$ cat config.mk
export PLATFORM = asap7
export DESIGN_NAME = iic_txn_engine
export DESIGN_NICKNAME = d
export VERILOG_FILES = /design/src/rtl/iic_txn_pkg.sv /design/src/rtl/iic_axi_issue.sv /design/src/rtl/iic_txn_engine.sv
export SDC_FILE = /design/constraint.sdc
export NUM_CORES = 1
export LEC_CHECK = 0
export BUFFER_PORTS_ARGS = -buffer_cell BUFx2_ASAP7_75t_R
export CAP_MARGIN = 30
export CORE_MARGIN = 2
export CORE_UTILIZATION = 45
export CORNER = BC
export DETAILED_ROUTE_END_ITERATION = 12
export MAX_ROUTING_LAYER = M5
export PLACE_DENSITY = 0.84
export RECOVER_POWER = 50
export SLEW_MARGIN = 20
export SYNTH_ARGS = -nofsm -noshare
export SYNTH_HDL_FRONTEND = slang
export SYNTH_SLANG_ARGS = --single-unit
$ cat constraint.sdc
# times in ps, capacitances in fF
create_clock -name aclk -period 241 [get_ports aclk]
set_input_delay 36.15 -clock aclk [delete_from_list [all_inputs] [get_ports aclk]]
set_output_delay 36.15 -clock aclk [all_outputs]
set_load 0.5 [all_outputs]
$ cat src/rtl/iic_txn_pkg.sv
// Shared constants for the AXI IIC transaction engine: register map, TX_FIFO
// command flags, status-register bit positions and FSM state encodings.
package iic_txn_pkg;

  localparam logic [11:0] REG_SOFTR   = 12'h040;
  localparam logic [11:0] REG_CR      = 12'h100;
  localparam logic [11:0] REG_SR      = 12'h104;
  localparam logic [11:0] REG_TX_FIFO = 12'h108;
  localparam logic [11:0] REG_RX_FIFO = 12'h10C;

  localparam logic [9:0]  TX_START    = 10'h100;
  localparam logic [9:0]  TX_STOP     = 10'h200;
  localparam logic [31:0] SOFTR_KEY   = 32'h0000_000A;
  localparam logic [31:0] CR_ENABLE   = 32'h0000_0001;

  localparam int SR_BUS_BUSY = 2;
  localparam int SR_RX_EMPTY = 6;
  localparam int SR_TX_EMPTY = 7;

  typedef logic [3:0] state_t;

  localparam state_t S_INIT_RST = 4'd0;
  localparam state_t S_INIT_CR  = 4'd1;
  localparam state_t S_IDLE     = 4'd2;
  localparam state_t S_START    = 4'd3;
  localparam state_t S_REG      = 4'd4;
  localparam state_t S_WDATA    = 4'd5;
  localparam state_t S_RSTART   = 4'd6;
  localparam state_t S_RCNT     = 4'd7;
  localparam state_t S_POLL     = 4'd8;
  localparam state_t S_RXRD     = 4'd9;
  localparam state_t S_DONE     = 4'd10;
  localparam state_t S_ERR      = 4'd11;

  // Address byte as it goes on the wire: 7-bit device id followed by R/W.
  function automatic logic [9:0] addr_byte(input logic [6:0] dev, input logic rd);
    return {2'b00, dev, rd};
  endfunction

endpackage

$ cat src/rtl/iic_axi_issue.sv
// Single-outstanding AXI access issuer: fires a one-cycle request pulse when the
// FSM asks for an access, then waits for the downstream ack and reports done.
module iic_axi_issue #(
  parameter int AW = 9,
  parameter int DW = 32
) (
  input  logic          clk_i,
  input  logic          rst_ni,
  input  logic          go_i,
  input  logic          rd_i,
  input  logic [AW-1:0] addr_i,
  input  logic [DW-1:0] wdata_i,
  output logic          done_o,
  output logic [DW-1:0] rdata_o,
  output logic          axi_wr_req_o,
  output logic          axi_rd_req_o,
  output logic [AW-1:0] axi_addr_o,
  output logic [DW-1:0] axi_wdata_o,
  input  logic          axi_ack_i,
  input  logic [DW-1:0] axi_rdata_i
);

  logic busy_q, busy_d;
  logic launch;

  // Handshake: a request is a single-cycle pulse; busy_q stays high until the
  // matching ack, and acks seen while not busy are ignored.
  assign launch       = rst_ni && go_i && !busy_q;
  assign axi_wr_req_o = launch && !rd_i;
  assign axi_rd_req_o = launch && rd_i;
  assign axi_addr_o   = launch ? addr_i : '0;
  assign axi_wdata_o  = (launch && !rd_i) ? wdata_i : '0;
  assign done_o       = busy_q && axi_ack_i;
  assign rdata_o      = axi_rdata_i;

  always_comb begin
    busy_d = busy_q;
    if (launch)      busy_d = 1'b1;
    else if (done_o) busy_d = 1'b0;
  end

  always_ff @(posedge clk_i) begin
    if (!rst_ni) busy_q <= 1'b0;
    else         busy_q <= busy_d;
  end

endmodule

$ cat src/rtl/iic_txn_engine.sv
// Turns single-byte I2C register reads/writes into the AXI IIC dynamic-mode
// register sequence, including controller init, status polling and timeout.
module iic_txn_engine
  import iic_txn_pkg::*;
#(
  parameter int AXI_ADDR_WIDTH = 9,
  parameter int AXI_DATA_WIDTH = 32,
  parameter int POLL_LIMIT     = 4096
) (
  input  logic                        aclk,
  input  logic                        aresetn,
  input  logic                        seq_req,
  input  logic                        seq_op,
  input  logic [7:0]                  seq_dev_id,
  input  logic [7:0]                  seq_addr,
  input  logic [7:0]                  seq_wdata,
  output logic                        seq_ack,
  output logic [7:0]                  seq_rdata,
  output logic                        seq_err,
  output logic                        ready,
  output logic                        seq_axi_wr_req,
  output logic                        seq_axi_rd_req,
  output logic [AXI_ADDR_WIDTH-1:0]   seq_axi_addr,
  output logic [AXI_DATA_WIDTH-1:0]   seq_axi_wdata,
  output logic [AXI_DATA_WIDTH/8-1:0] seq_axi_wstrb,
  input  logic                        seq_axi_ack,
  input  logic [AXI_DATA_WIDTH-1:0]   seq_axi_rdata,
  output state_t                      dbg_state_o
);

  localparam int PCW = $clog2(POLL_LIMIT) + 1;
  localparam logic [PCW-1:0] POLL_MAX = '1;
  localparam logic [PCW-1:0] POLL_LIM = PCW'(POLL_LIMIT);

  state_t state_q, state_d;
  logic              op_q, op_d;
  logic [6:0]        dev_q, dev_d;
  logic [7:0]        reg_q, reg_d;
  logic [7:0]        wdata_q, wdata_d;
  logic [7:0]        rdata_q, rdata_d;
  logic [PCW-1:0]    poll_q, poll_d;

  logic                      acc_go, acc_rd, acc_done, poll_ok;
  logic [AXI_ADDR_WIDTH-1:0] acc_addr;
  logic [AXI_DATA_WIDTH-1:0] acc_data, acc_rdata;
  logic                      unused_bits;

  assign unused_bits = ^{seq_dev_id[7], acc_rdata};

  always_comb begin
    acc_go   = 1'b1;
    acc_rd   = 1'b0;
    acc_addr = AXI_ADDR_WIDTH'(REG_TX_FIFO);
    acc_data = '0;
    case (state_q)
      S_INIT_RST: begin acc_addr = AXI_ADDR_WIDTH'(REG_SOFTR); acc_data = AXI_DATA_WIDTH'(SOFTR_KEY); end
      S_INIT_CR:  begin acc_addr = AXI_ADDR_WIDTH'(REG_CR);    acc_data = AXI_DATA_WIDTH'(CR_ENABLE); end
      S_START:    acc_data = AXI_DATA_WIDTH'(TX_START | addr_byte(dev_q, 1'b0));
      S_REG:      acc_data = AXI_DATA_WIDTH'(reg_q);
      S_WDATA:    acc_data = AXI_DATA_WIDTH'(TX_STOP | {2'b00, wdata_q});
      S_RSTART:   acc_data = AXI_DATA_WIDTH'(TX_START | addr_byte(dev_q, 1'b1));
      S_RCNT:     acc_data = AXI_DATA_WIDTH'(TX_STOP | 10'h001);
      S_POLL:     begin acc_rd = 1'b1; acc_addr = AXI_ADDR_WIDTH'(REG_SR); end
      S_RXRD:     begin acc_rd = 1'b1; acc_addr = AXI_ADDR_WIDTH'(REG_RX_FIFO); end
      default:    acc_go = 1'b0;
    endcase
  end

  // Writes finish once the TX FIFO drained and the bus released; reads once a byte landed.
  assign poll_ok = op_q ? !acc_rdata[SR_RX_EMPTY]
                        : (acc_rdata[SR_TX_EMPTY] && !acc_rdata[SR_BUS_BUSY]);

  always_comb begin
    state_d = state_q;
    op_d    = op_q;
    dev_d   = dev_q;
    reg_d   = reg_q;
    wdata_d = wdata_q;
    rdata_d = rdata_q;
    poll_d  = poll_q;
    case (state_q)
      S_INIT_RST: if (acc_done) state_d = S_INIT_CR;
      S_INIT_CR:  if (acc_done) state_d = S_IDLE;
      S_IDLE: if (seq_req) begin
        op_d    = seq_op;
        dev_d   = seq_dev_id[6:0];
        reg_d   = seq_addr;
        wdata_d = seq_wdata;
        poll_d  = '0;
        state_d = S_START;
      end
      S_START:  if (acc_done) state_d = S_REG;
      S_REG:    if (acc_done) state_d = op_q ? S_RSTART : S_WDATA;
      S_WDATA:  if (acc_done) state_d = S_POLL;
      S_RSTART: if (acc_done) state_d = S_RCNT;
      S_RCNT:   if (acc_done) state_d = S_POLL;
      S_POLL: if (acc_done) begin
        poll_d = (poll_q == POLL_MAX) ? poll_q : poll_q + PCW'(1);
        if (poll_ok) begin
          state_d = op_q ? S_RXRD : S_DONE;
        end else if (poll_d >= POLL_LIM) begin
          state_d = S_ERR;
          rdata_d = '0;
        end
      end
      S_RXRD: if (acc_done) begin
        rdata_d = acc_rdata[7:0];
        state_d = S_DONE;
      end
      S_DONE:  state_d = S_IDLE;
      S_ERR:   state_d = S_INIT_RST;
      default: state_d = S_INIT_RST;
    endcase
  end

  always_ff @(posedge aclk) begin
    if (!aresetn) begin
      state_q <= S_INIT_RST;
      op_q    <= 1'b0;
      dev_q   <= '0;
      reg_q   <= '0;
      wdata_q <= '0;
      rdata_q <= '0;
      poll_q  <= '0;
    end else begin
      state_q <= state_d;
      op_q    <= op_d;
      dev_q   <= dev_d;
      reg_q   <= reg_d;
      wdata_q <= wdata_d;
      rdata_q <= rdata_d;
      poll_q  <= poll_d;
    end
  end

  iic_axi_issue #(
    .AW (AXI_ADDR_WIDTH),
    .DW (AXI_DATA_WIDTH)
  ) u_issue (
    .clk_i        (aclk),
    .rst_ni       (aresetn),
    .go_i         (acc_go),
    .rd_i         (acc_rd),
    .addr_i       (acc_addr),
    .wdata_i      (acc_data),
    .done_o       (acc_done),
    .rdata_o      (acc_rdata),
    .axi_wr_req_o (seq_axi_wr_req),
    .axi_rd_req_o (seq_axi_rd_req),
    .axi_addr_o   (seq_axi_addr),
    .axi_wdata_o  (seq_axi_wdata),
    .axi_ack_i    (seq_axi_ack),
    .axi_rdata_i  (seq_axi_rdata)
  );

  assign seq_ack       = (state_q == S_DONE) || (state_q == S_ERR);
  assign seq_err       = (state_q == S_ERR);
  assign seq_rdata     = rdata_q;
  assign ready         = (state_q == S_IDLE);
  assign seq_axi_wstrb = '1;
  assign dbg_state_o   = state_q;

endmodule
==> run metrics, run 1 <==
max-slew violation count=0; r2r setup slk=12 ps; Setup Skew=4.187 ps; H-tree depth=2; drt pass-1 iters=4; crit path capture type=primary output; internal power consumption=0.5069 mW; Via-to-Cell Ratio=6.754; worst hold slack=10.33 ps; critical path class=flip-flop to primary output; Clock transition at path regs=35 ps; worst stage delay on the critical path=64 ps; Starting DRT DRC Count=102; min Tclk post-route=248.8 ps; Die Width=13.75 um; CTS tree=built; Post-DP Area=47.69 um^2; RSZ-0062 raised after global routing=true; sw frac=0.2495; P&R area growth vs syn=20.16%; worst-margin pin slew=92.18 ps; final instance area=51.45 um^2; GRT overflow=0; Synth Instances=352; I/O pin cnt=123; R2R Path End=poll_q[11]$_SDFFE_PN0P_; M3 WL post-DR=466 um; # rows=35; routed via count=3404; Critical Path Sink=seq_axi_wdata[3]; switching power total=0.1685 mW; failing checks=negative setup slack; Cell Area, Synth=42.82 um^2; CP max-delay cell=DFFHQNx2; Crit. Startpoint=dbg_state_o[1]$_SDFFE_PN0P_; M4 wire length=149 um; FMAX=4.019 GHz; total chip power=0.6754 mW; Die H=13.75 um; Sink Count=50; Post-route DRC=0; sequential area share after synthesis=0.3405; Total GRT Usage=0.08272; max_cap viols=0; Critical R2R Launch=dbg_state_o[0]$_SDFFE_PN0P_; Worst Setup Start Kind=flip-flop; #FFs+latches synth=50; Avg Inst Size Synth=0.1217 um^2; critical-path cell list=NAND2x1 -> BUFx3 -> OA222x2 -> OA21x2 -> NOR2x1 -> BUFx2; distinct cell type count after synthesis=39; TritonCTS Buffers=5; die footprint=189.2 um^2; Routed M2 length=348 um; worst hold path class=input port to flip-flop; Slew headroom=0.7120; share of layout cells above drive strength 1=0.4654; Fin. Hold Viols=0; layout net count=494; WP data required=205 ps; status=complete, but fails checks; Clock Latency Late Sink=42 ps; final period utilization=1.033; sequential power share=0.487; Comb pwr share=0.179; wire per inst=2.018 um; Max Buffers Root-to-Sink=2; ANT nets after route=0; first-pass GRT wire length=1.622 mm; peak supply drop=4775 uV; R2R depth=7; largest net degree at the start of global routing=52; Worst EP arrival=213 ps; Core Box Area=91.34 um^2; ANT cells=0; total routed wirelength=1.017 mm; Static Leakage=34.98 nW; Sequential cell area=14.62 um^2; most common cell after layout, fill and taps aside=BUFx2; I/O Buffers=66; FILL cells=446; DP HPWL=752.6 um; CTS root buffer=BUFx2; CP Max Fanout=8; most frequent cells in the layout=63 x BUFx2, 47 x DFFHQNx1, 39 x NAND2x1; power per cell area=13130 nW/um^2; PnR worst setup slack=-7.835 ps; GPL Wtd Cong=0.6430; Fin Setup TNS=-67.24 ps; Synth Warn #=1; multi-input logic area=22.93 um^2; vias in the first global route=3233; endpoints failing setup=12; clock share of power=0.334; Starting Density=0.4688
## critical path, delay by kind of cell, from the launching register on
kind | cells | cell delay [ps]
AO/OA/AOI/OAI | 2 | 43
buffers and inverters | 2 | 34
AND/OR/NAND/NOR | 2 | 26
flip-flops | 1 | 64
## cells in the mapped netlist
cell type,n,share of area
AO32x1,3,0.0082
OR3x1,11,0.022
AND5x1,3,0.0082
OA222x2,7,0.029
OAI22x1,1,0.0034
OAI21x1,2,0.0054
INVx1,27,0.028
OR4x1,4,0.0095
OR3x2,1,0.0024
BUFx6f,6,0.020
AND4x2,1,0.0027
BUFx2,39,0.066
AOI22x1,1,0.0034
NOR3x1,1,0.0037
TIEHIx1,1,0.0010
TIELOx1,1,0.0010
AO22x1,1,0.0031
AO21x1,12,0.025
NAND2x1,41,0.084
AND3x2,1,0.0024
NOR2x1,21,0.043
OR4x2,2,0.0054
INVx2,3,0.0041
AND4x1,2,0.0048
AND2x2,9,0.018
OR2x2,4,0.0082
XNOR2x2,1,0.0037
OA31x2,2,0.010
AND3x1,19,0.039
OR2x4,1,0.0027
DFFHQNx1,50,0.34
AOI21x1,7,0.019
OR5x1,3,0.0082
BUFx4f,1,0.0027
NAND2x2,1,0.0034
BUFx3,6,0.012
OA221x2,1,0.0054
OA21x2,26,0.062
OA211x2,29,0.079
## flip-flops by register name, summed over array words and instances (netlist names)
| signal | count |
|---|---|
| dbg_state_o | 4 |
| dev_q | 7 |
| op_q | 1 |
| poll_q | 13 |
| reg_q | 8 |
| seq_rdata | 8 |
| u_issue.busy_q | 1 |
| wdata_q | 8 |
## routing by layer
| layer | up-vias | share of wire | global-route usage |
|---|---|---|---|
| M4 | 51 | 0.15 | 0.04059 |
| M6 | 0 | 0 | - |
| M5 | 0 | 0.052 | 0.01993 |
| M7 | - | 0 | - |
| M2 | 1763 | 0.34 | 0.1272 |
| M3 | 261 | 0.46 | 0.1236 |
| M1 | 1329 | - | - |
## worst min-delay path by stage
stage,start,end,slack (ps),cells after the start
6_report,seq_dev_id[4],dev_q[4]$_SDFFE_PN0P_,10,2
5_1_grt,seq_dev_id[6],dev_q[6]$_SDFFE_PN0P_,8,2
4_1_cts,seq_dev_id[6],dev_q[6]$_SDFFE_PN0P_,10,2
3_5_place_dp,poll_q[11]$_SDFFE_PN0P_,poll_q[11]$_SDFFE_PN0P_,48,2
3_3_place_gp,poll_q[11]$_SDFFE_PN0P_,poll_q[11]$_SDFFE_PN0P_,48,2
2_1_floorplan,aresetn,poll_q[3]$_SDFFE_PN0P_,43,2
## metrics by stage
stage,util,setup WS [ps],instances
after floorplan,-,34.80,381
after global placement,0.5221,17.02,477
after detailed placement,0.5221,15.73,477
after CTS,0.5598,-7.922,501
after global routing,0.5633,-16.04,504
final,0.5633,-7.835,504
## power by group through the flow
| stage | clock network, mW | logic (mW) | registers, mW |
|---|---|---|---|
| after global routing | 0.236 | 0.126 | 0.330 |
| after CTS | 0.228 | 0.115 | 0.329 |
| after detailed placement | 0 | 0.0981 | 0.342 |
| after global placement | 0 | 0.0973 | 0.342 |
| after floorplan | 0 | 0.0875 | 0.338 |
| final | 0.225 | 0.121 | 0.329 |
## cells by family after synthesis
kind of cell,synth area share
flops,0.3405
other cells,0.002043
buf+inv,0.1335
compound gates,0.2523
simple gates,0.2680
xor+xnor,0.003745
## repair_timing
action	CTS	global route
resized for setup	25	3
hold buffers	0	0
setup buffers	15	3
cloned	1	0
setup endpoints to repair	14	14
pin swaps	13	2
## area by class of cell
class                      instances  area share
multi-input combinational        219      0.4457
sequential                        50      0.2842
timing repair buffer              96      0.1553
tap                               70     0.03967
inverter                          30     0.02635
tie                               31     0.02635
clock buffer                       8     0.02239
No activity file was read; power rests on OpenSTA's default activity.
==> inputs of run 2 (changes only) <==
- CELL_PAD_IN_SITES_DETAIL_PLACEMENT: not set -> 1
- CELL_PAD_IN_SITES_GLOBAL_PLACEMENT: not set -> 1
- CORE_UTILIZATION: 45 -> 38
- PLACE_DENSITY: 0.84 -> 0.91
==> run 2 against run 1 <==
The flow still finishes with violations (negative setup slack). Hold slack worse by 0.62 ps. Utilization is 8.9 points lower. Clock power is 2% higher. Register-to-register slack worse by 4 ps. Sequential power hardly changed. Non-clock buffer count is 4 lower. Cell area is 0.40% lower. Global-route usage is 0.17 points lower. Count of clock-buffer cells in the layout stayed put. Sequential share of layout area is 0.085 points higher. Critical endpoint unchanged. Largest power group unchanged.
==> run metrics, run 2 (synthesis results as in run 1) <==
status=complete, but fails checks (unchanged); failing checks=negative setup slack (unchanged); layout net count=489 (was 494); Crit path max-delay family=simple AND/OR/NAND/NOR gates (was flip-flops); I/O pin cnt=123 (unchanged); R2R depth=7 (unchanged); I/O Buffers=66 (unchanged); FMAX=3.862 GHz (was 4.019 GHz); Total GRT Usage=0.08097 (was 0.08272); power per cell area=13240 nW/um^2 (was 13130 nW/um^2); # rows=38 (was 35); Die H=14.62 um (was 13.75 um); Starting DRT DRC Count=117 (was 102); Fin Setup TNS=-151.9 ps (was -67.24 ps); share of layout cells above drive strength 1=0.4615 (was 0.4654); CTS root buffer=BUFx2 (unchanged); ANT nets after route=0 (unchanged); routed via count=3415 (was 3404); max-slew violation count=0 (unchanged); vias in the first global route=3317 (was 3233); Worst Path Buf+Inv=3 (was 2); Fin. Hold Viols=0 (unchanged); Setup Skew=4.190 ps (was 4.187 ps); max reg flops=13 (unchanged); peak supply drop=7966 uV (was 4775 uV); final period utilization=1.074 (was 1.033); Clock Latency Late Sink=43 ps (was 42 ps); Starting Density=0.3964 (was 0.4688); Slew headroom=0.7099 (was 0.7120); worst hold path class=input port to flip-flop (unchanged); TritonCTS Buffers=5 (unchanged); Post-Route Utilization=0.4744 (was 0.5633); min Tclk post-route=258.9 ps (was 248.8 ps); ANT cells=0 (unchanged); Critical Path Most Common Cell=BUFx3; register bank with the most flops=poll_q (unchanged); first-pass GRT wire length=1.728 mm (was 1.622 mm); max_cap viols=0 (unchanged); H-tree depth=2 (unchanged); WP data required=205 ps (about the same); Critical R2R Launch=dbg_state_o[2]$_SDFFE_PN0P_ (was dbg_state_o[0]$_SDFFE_PN0P_); hold endpoint=wdata_q[2]$_SDFFE_PN0P_ (was dev_q[4]$_SDFFE_PN0P_); Die Width=14.62 um (was 13.75 um); hold path cells=2 (unchanged); drt pass-1 iters=4 (unchanged); GRT overflow=0 (unchanged); P&R area growth vs syn=19.68% (was 20.16%); DP HPWL=836.8 um (was 752.6 um); Hold Crit Start=seq_wdata[2] (was seq_dev_id[4]); Static Leakage=34.46 nW (was 34.98 nW); most common cell after layout, fill and taps aside=BUFx2 (unchanged); crit path capture type=primary output (unchanged); Hold-fix buffers, CTS=0 (unchanged); R2R Path End=dev_q[2]$_SDFFE_PN0P_ (was poll_q[11]$_SDFFE_PN0P_); CTS tree=built (unchanged); Sink Count=50 (unchanged); Worst EP arrival=223 ps (was 213 ps); CP max-delay cell=DFFHQNx1 (was DFFHQNx2); Via-to-Cell Ratio=6.762 (was 6.754); worst stage delay on the critical path=52 ps (was 64 ps); Core Box Area=108.0 um^2 (was 91.34 um^2); wire per inst=2.273 um (was 2.018 um); most frequent cells in the layout=66 x BUFx2, 48 x DFFHQNx1, 40 x NAND2x1 (was 63 x BUFx2, 47 x DFFHQNx1, 39 x NAND2x1); CP Max Fanout=4 (was 8); largest net degree at the start of global routing=51 (was 52); die footprint=213.6 um^2 (was 189.2 um^2); r2r setup slk=8 ps (was 12 ps); Worst Setup Start Kind=flip-flop (unchanged); endpoints failing setup=9 (was 12); Clock transition at path regs=35 ps (about the same); worst-margin pin slew=92.83 ps (was 92.18 ps); critical-path cell list=BUFx3 -> AND2x4 -> AND3x2 -> OR4x1 -> BUFx3 -> NOR2x1 -> BUFx2 (was NAND2x1 -> BUFx3 -> OA222x2 -> OA21x2 -> NOR2x1 -> BUFx2); RSZ-0062 raised after global routing=true (unchanged); Max Buffers Root-to-Sink=2 (unchanged); Post-route DRC=0 (unchanged); PnR worst setup slack=-17.94 ps (was -7.835 ps); total routed wirelength=1.148 mm (was 1.017 mm); critical path class=flip-flop to primary output (unchanged); GPL Wtd Cong=0.6062 (was 0.6430)
## run 2: metal layers
layer  track usage  vias up  routed length (um)
M6               -        0                   0
M1               -     1316                   -
M7               -        -                   0
M3          0.1184      224                 520
M2          0.1272     1828                 423
M4         0.04073       47                 152
M5         0.01875        0                  51
## run 2: what timing repair did
item	in CTS	in global routing
cloned	1	0
resized for setup	13	14
setup buffers	5	8
endpoints found under the setup margin	14	20
pin swaps	0	9
## run 2: worst register-to-register path: cells and delay by family (launching register included)
family / cells / stage delay (ps)
AOI/OAI and AO/OA: 1 / 21
buffers and inverters: 4 / 76
DFF: 1 / 48
and+or+nand+nor: 2 / 81
## run 2: cell type report
cell class | count | area (um^2)
tie | 31 | 1.356
fill | 747 | 56.79
tap | 76 | 2.216
clock buffer | 8 | 1.152
timing repair buffer | 92 | 7.509
inverter | 30 | 1.400
multi-input combinational | 218 | 23.01
sequential | 50 | 14.61
## run 2: power breakdown
part           total, mW  leakage, nW  internal [mW]  switching, mW
sequential         0.328         8.32          0.321        0.00680
combinational      0.120         25.2         0.0620         0.0583
clock              0.230        0.989          0.122          0.108
total              0.679         34.5          0.505          0.173
## run 2: per-stage QoR
stage | power (mW) | cells | hold slack, ps | worst slack [ps] | instance area [um^2]
global route | 0.6934 | 505 | 7.003 | -24.91 | 51.25
global placement | 0.4424 | 484 | 47.84 | 21.70 | 47.95
CTS | 0.6700 | 498 | 8.922 | -18.09 | 50.07
floorplan | 0.4250 | 381 | 43.19 | 34.80 | 44.09
finish | 0.6788 | 505 | 9.704 | -17.94 | 51.25
detailed placement | 0.4437 | 484 | 48.55 | 19.94 | 47.95
## run 2: how the worst max path moves through the flow
stage	startpoint	endpoint	slack (ps)	depth (start not counted)
floorplan	dbg_state_o[0]$_SDFFE_PN0P_	seq_axi_wdata[1]	35	6
global placement	dbg_state_o[1]$_SDFFE_PN0P_	seq_axi_wdata[1]	22	6
detailed placement	dbg_state_o[1]$_SDFFE_PN0P_	seq_axi_wdata[1]	20	6
CTS	dbg_state_o[0]$_SDFFE_PN0P_	seq_axi_wdata[3]	-18	7
global route	dbg_state_o[0]$_SDFFE_PN0P_	seq_axi_wdata[2]	-25	7
finish	dbg_state_o[0]$_SDFFE_PN0P_	seq_axi_wdata[3]	-18	7
==> inputs of run 3 (changes only) <==
- CORE_MARGIN: 2 -> 3
==> run 3 against run 2 <==
The flow still finishes with violations (negative setup slack). Count of clock-buffer cells in the layout is 2 lower. Sequential share of layout area increased by 0.48 points. Non-clock buffer count shrank 1. Clock skew rose by 0.16 ps.
==> run metrics, run 3 (synthesis results as in run 1) <==
status=complete, but fails checks (unchanged); failing checks=negative setup slack (unchanged); share of layout cells above drive strength 1=0.4615 (unchanged); critical path class=flip-flop to primary output (unchanged); DP HPWL=963.2 um (was 836.8 um); GPL Wtd Cong=0.5967 (was 0.6062); most frequent cells in the layout=64 x BUFx2, 46 x DFFHQNx1, 39 x NAND2x1 (was 66 x BUFx2, 48 x DFFHQNx1, 40 x NAND2x1); crit path capture type=primary output (unchanged); peak supply drop=4845 uV (was 7966 uV); I/O Buffers=66 (unchanged); Clock Latency Late Sink=44 ps (was 43 ps); routed via count=3378 (was 3415); min Tclk post-route=254.5 ps (was 258.9 ps); GRT overflow=0 (unchanged); Place WS=15.67 ps (was 19.94 ps); Starting DRT DRC Count=94 (was 117); I/O pin cnt=123 (unchanged); final period utilization=1.056 (was 1.074); worst hold path class=input port to flip-flop (unchanged); most common cell after layout, fill and taps aside=BUFx2 (unchanged); TritonCTS Buffers=5 (unchanged); P&R area growth vs syn=17.94% (was 19.68%); Die H=16.62 um (was 14.62 um); critical-path cell list=BUFx6f -> AND2x2 -> AO21x1 -> AND3x2 -> AND3x1 -> BUFx2 (was BUFx3 -> AND2x4 -> AND3x2 -> OR4x1 -> BUFx3 -> NOR2x1 -> BUFx2); Total GRT Usage=0.06764 (was 0.08097); final instance area=50.51 um^2 (was 51.25 um^2); Crit path max-delay family=simple AND/OR/NAND/NOR gates (unchanged); first-pass GRT wire length=1.858 mm (was 1.728 mm); Die Width=16.62 um (was 14.62 um); vias in the first global route=3318 (was 3317); CP max-delay cell=DFFHQNx2 (was DFFHQNx1); CTS root buffer=BUFx2 (unchanged); Static Leakage=33.81 nW (was 34.46 nW); Worst Path Buf+Inv=2 (was 3); Worst Setup Start Kind=flip-flop (unchanged); max-slew violation count=0 (unchanged); Core Box Area=108.6 um^2 (was 108.0 um^2); Starting Density=0.3943 (was 0.3964); wire per inst=2.463 um (was 2.273 um); largest net degree at the start of global routing=51 (unchanged); die footprint=276.1 um^2 (was 213.6 um^2); drt pass-1 iters=4 (unchanged); FMAX=3.930 GHz (was 3.862 GHz); endpoints failing setup=14 (was 9); # rows=38 (unchanged); Cells after DPL=487 (was 484); Fin. Hold Viols=0 (unchanged); ANT nets after route=0 (unchanged); H-tree depth=2 (unchanged); Worst EP arrival=218 ps (was 223 ps); Post-DP Area=48.22 um^2 (was 47.95 um^2); Post-route DRC=0 (unchanged); RSZ-0062 raised after global routing=true (unchanged); PnR worst setup slack=-13.46 ps (was -17.94 ps); total routed wirelength=1.244 mm (was 1.148 mm); Setup Skew=4.348 ps (was 4.190 ps); WP data required=205 ps (about the same); Clock transition at path regs=37 ps (was 35 ps); Via-to-Cell Ratio=6.689 (was 6.762); max_cap viols=0 (unchanged); max reg flops=13 (unchanged); Sink Count=50 (unchanged); CP Max Fanout=6 (was 4); worst stage delay on the critical path=54 ps (was 52 ps); total chip power=0.6193 mW (was 0.6788 mW); fin cells=505 (unchanged); CTS tree=built (unchanged); ANT cells=0 (unchanged); register bank with the most flops=poll_q (unchanged); layout net count=489 (unchanged); Slew headroom=0.7088 (was 0.7099); worst-margin pin slew=93.17 ps (was 92.83 ps); power per cell area=12260 nW/um^2 (was 13240 nW/um^2); Max Buffers Root-to-Sink=2 (unchanged)
run 3: cell types whose count changed in the layout (fill, tap and decap cells not counted), sizes merged:
cell  change
INV       +2
BUF       -3
OR4       +1
run 3: area by class of cell:
type | instances | area (um^2)
clock buffers | 6 | 0.5978
clock inverters | 2 | 0.1895
fillers | 748 | 58.09
inverters | 30 | 1.371
multi-input cells | 219 | 22.72
flip-flops and latches | 50 | 14.64
well taps | 76 | 2.216
tie cells | 31 | 1.356
repair buffers | 91 | 7.421
run 3: final timing paths:
check	depth (start not counted)	to	slack (ps)	from
min	2	dev_q[6]$_SDFFE_PN0P_	9	seq_dev_id[6]
max reg2reg	6	reg_q[6]$_SDFFE_PN0P_	20	dbg_state_o[2]$_SDFFE_PN0P_
max	6	seq_axi_wdata[0]	-13	dbg_state_o[2]$_SDFFE_PN0P_
min reg2reg	2	poll_q[11]$_SDFFE_PN0P_	51	poll_q[11]$_SDFFE_PN0P_
run 3: per-stage QoR:
step           utilization  setup TNS [ps]  hold slack (ps)
2_1_floorplan            -               0            43.19
3_3_place_gp        0.4440               0            48.28
3_5_place_dp        0.4440               0            48.74
4_1_cts             0.4640          -125.3            8.045
5_1_grt             0.4651          -219.9            6.108
6_report            0.4651          -134.8            9.426
run 3: report_power, final:
group	total, mW	switching, mW	leakage (nW)	internal (mW)
Combinational	0.114	0.0577	24.8	0.0567
Sequential	0.329	0.00692	8.41	0.322
Clock	0.176	0.112	0.593	0.0640
Total	0.619	0.177	33.8	0.442
run 3: metal layers:
| layer | share of wire | GRT usage | wire [um] |
|---|---|---|---|
| M2 | 0.37 | 0.1062 | 464 |
| M3 | 0.45 | 0.09785 | 557 |
| M4 | 0.15 | 0.03922 | 182 |
| M5 | 0.031 | 0.01105 | 39 |
| M6 | 0 | - | 0 |
| M7 | 0 | - | 0 |
run 3: what timing repair did:
item                                    CTS  global route
pin swaps                                 9             1
hold buffers                              0             0
cloned                                    1             0
endpoints found under the setup margin   14            16
setup buffers                             8             1
gates resized for setup                  19             1
run 3: worst register-to-register path: cells and delay by family (launching register included):
family | cells | stage delay [ps]
simple gates | 2 | 69
flops | 1 | 54
buf+inv | 3 | 68
compound gates | 1 | 21
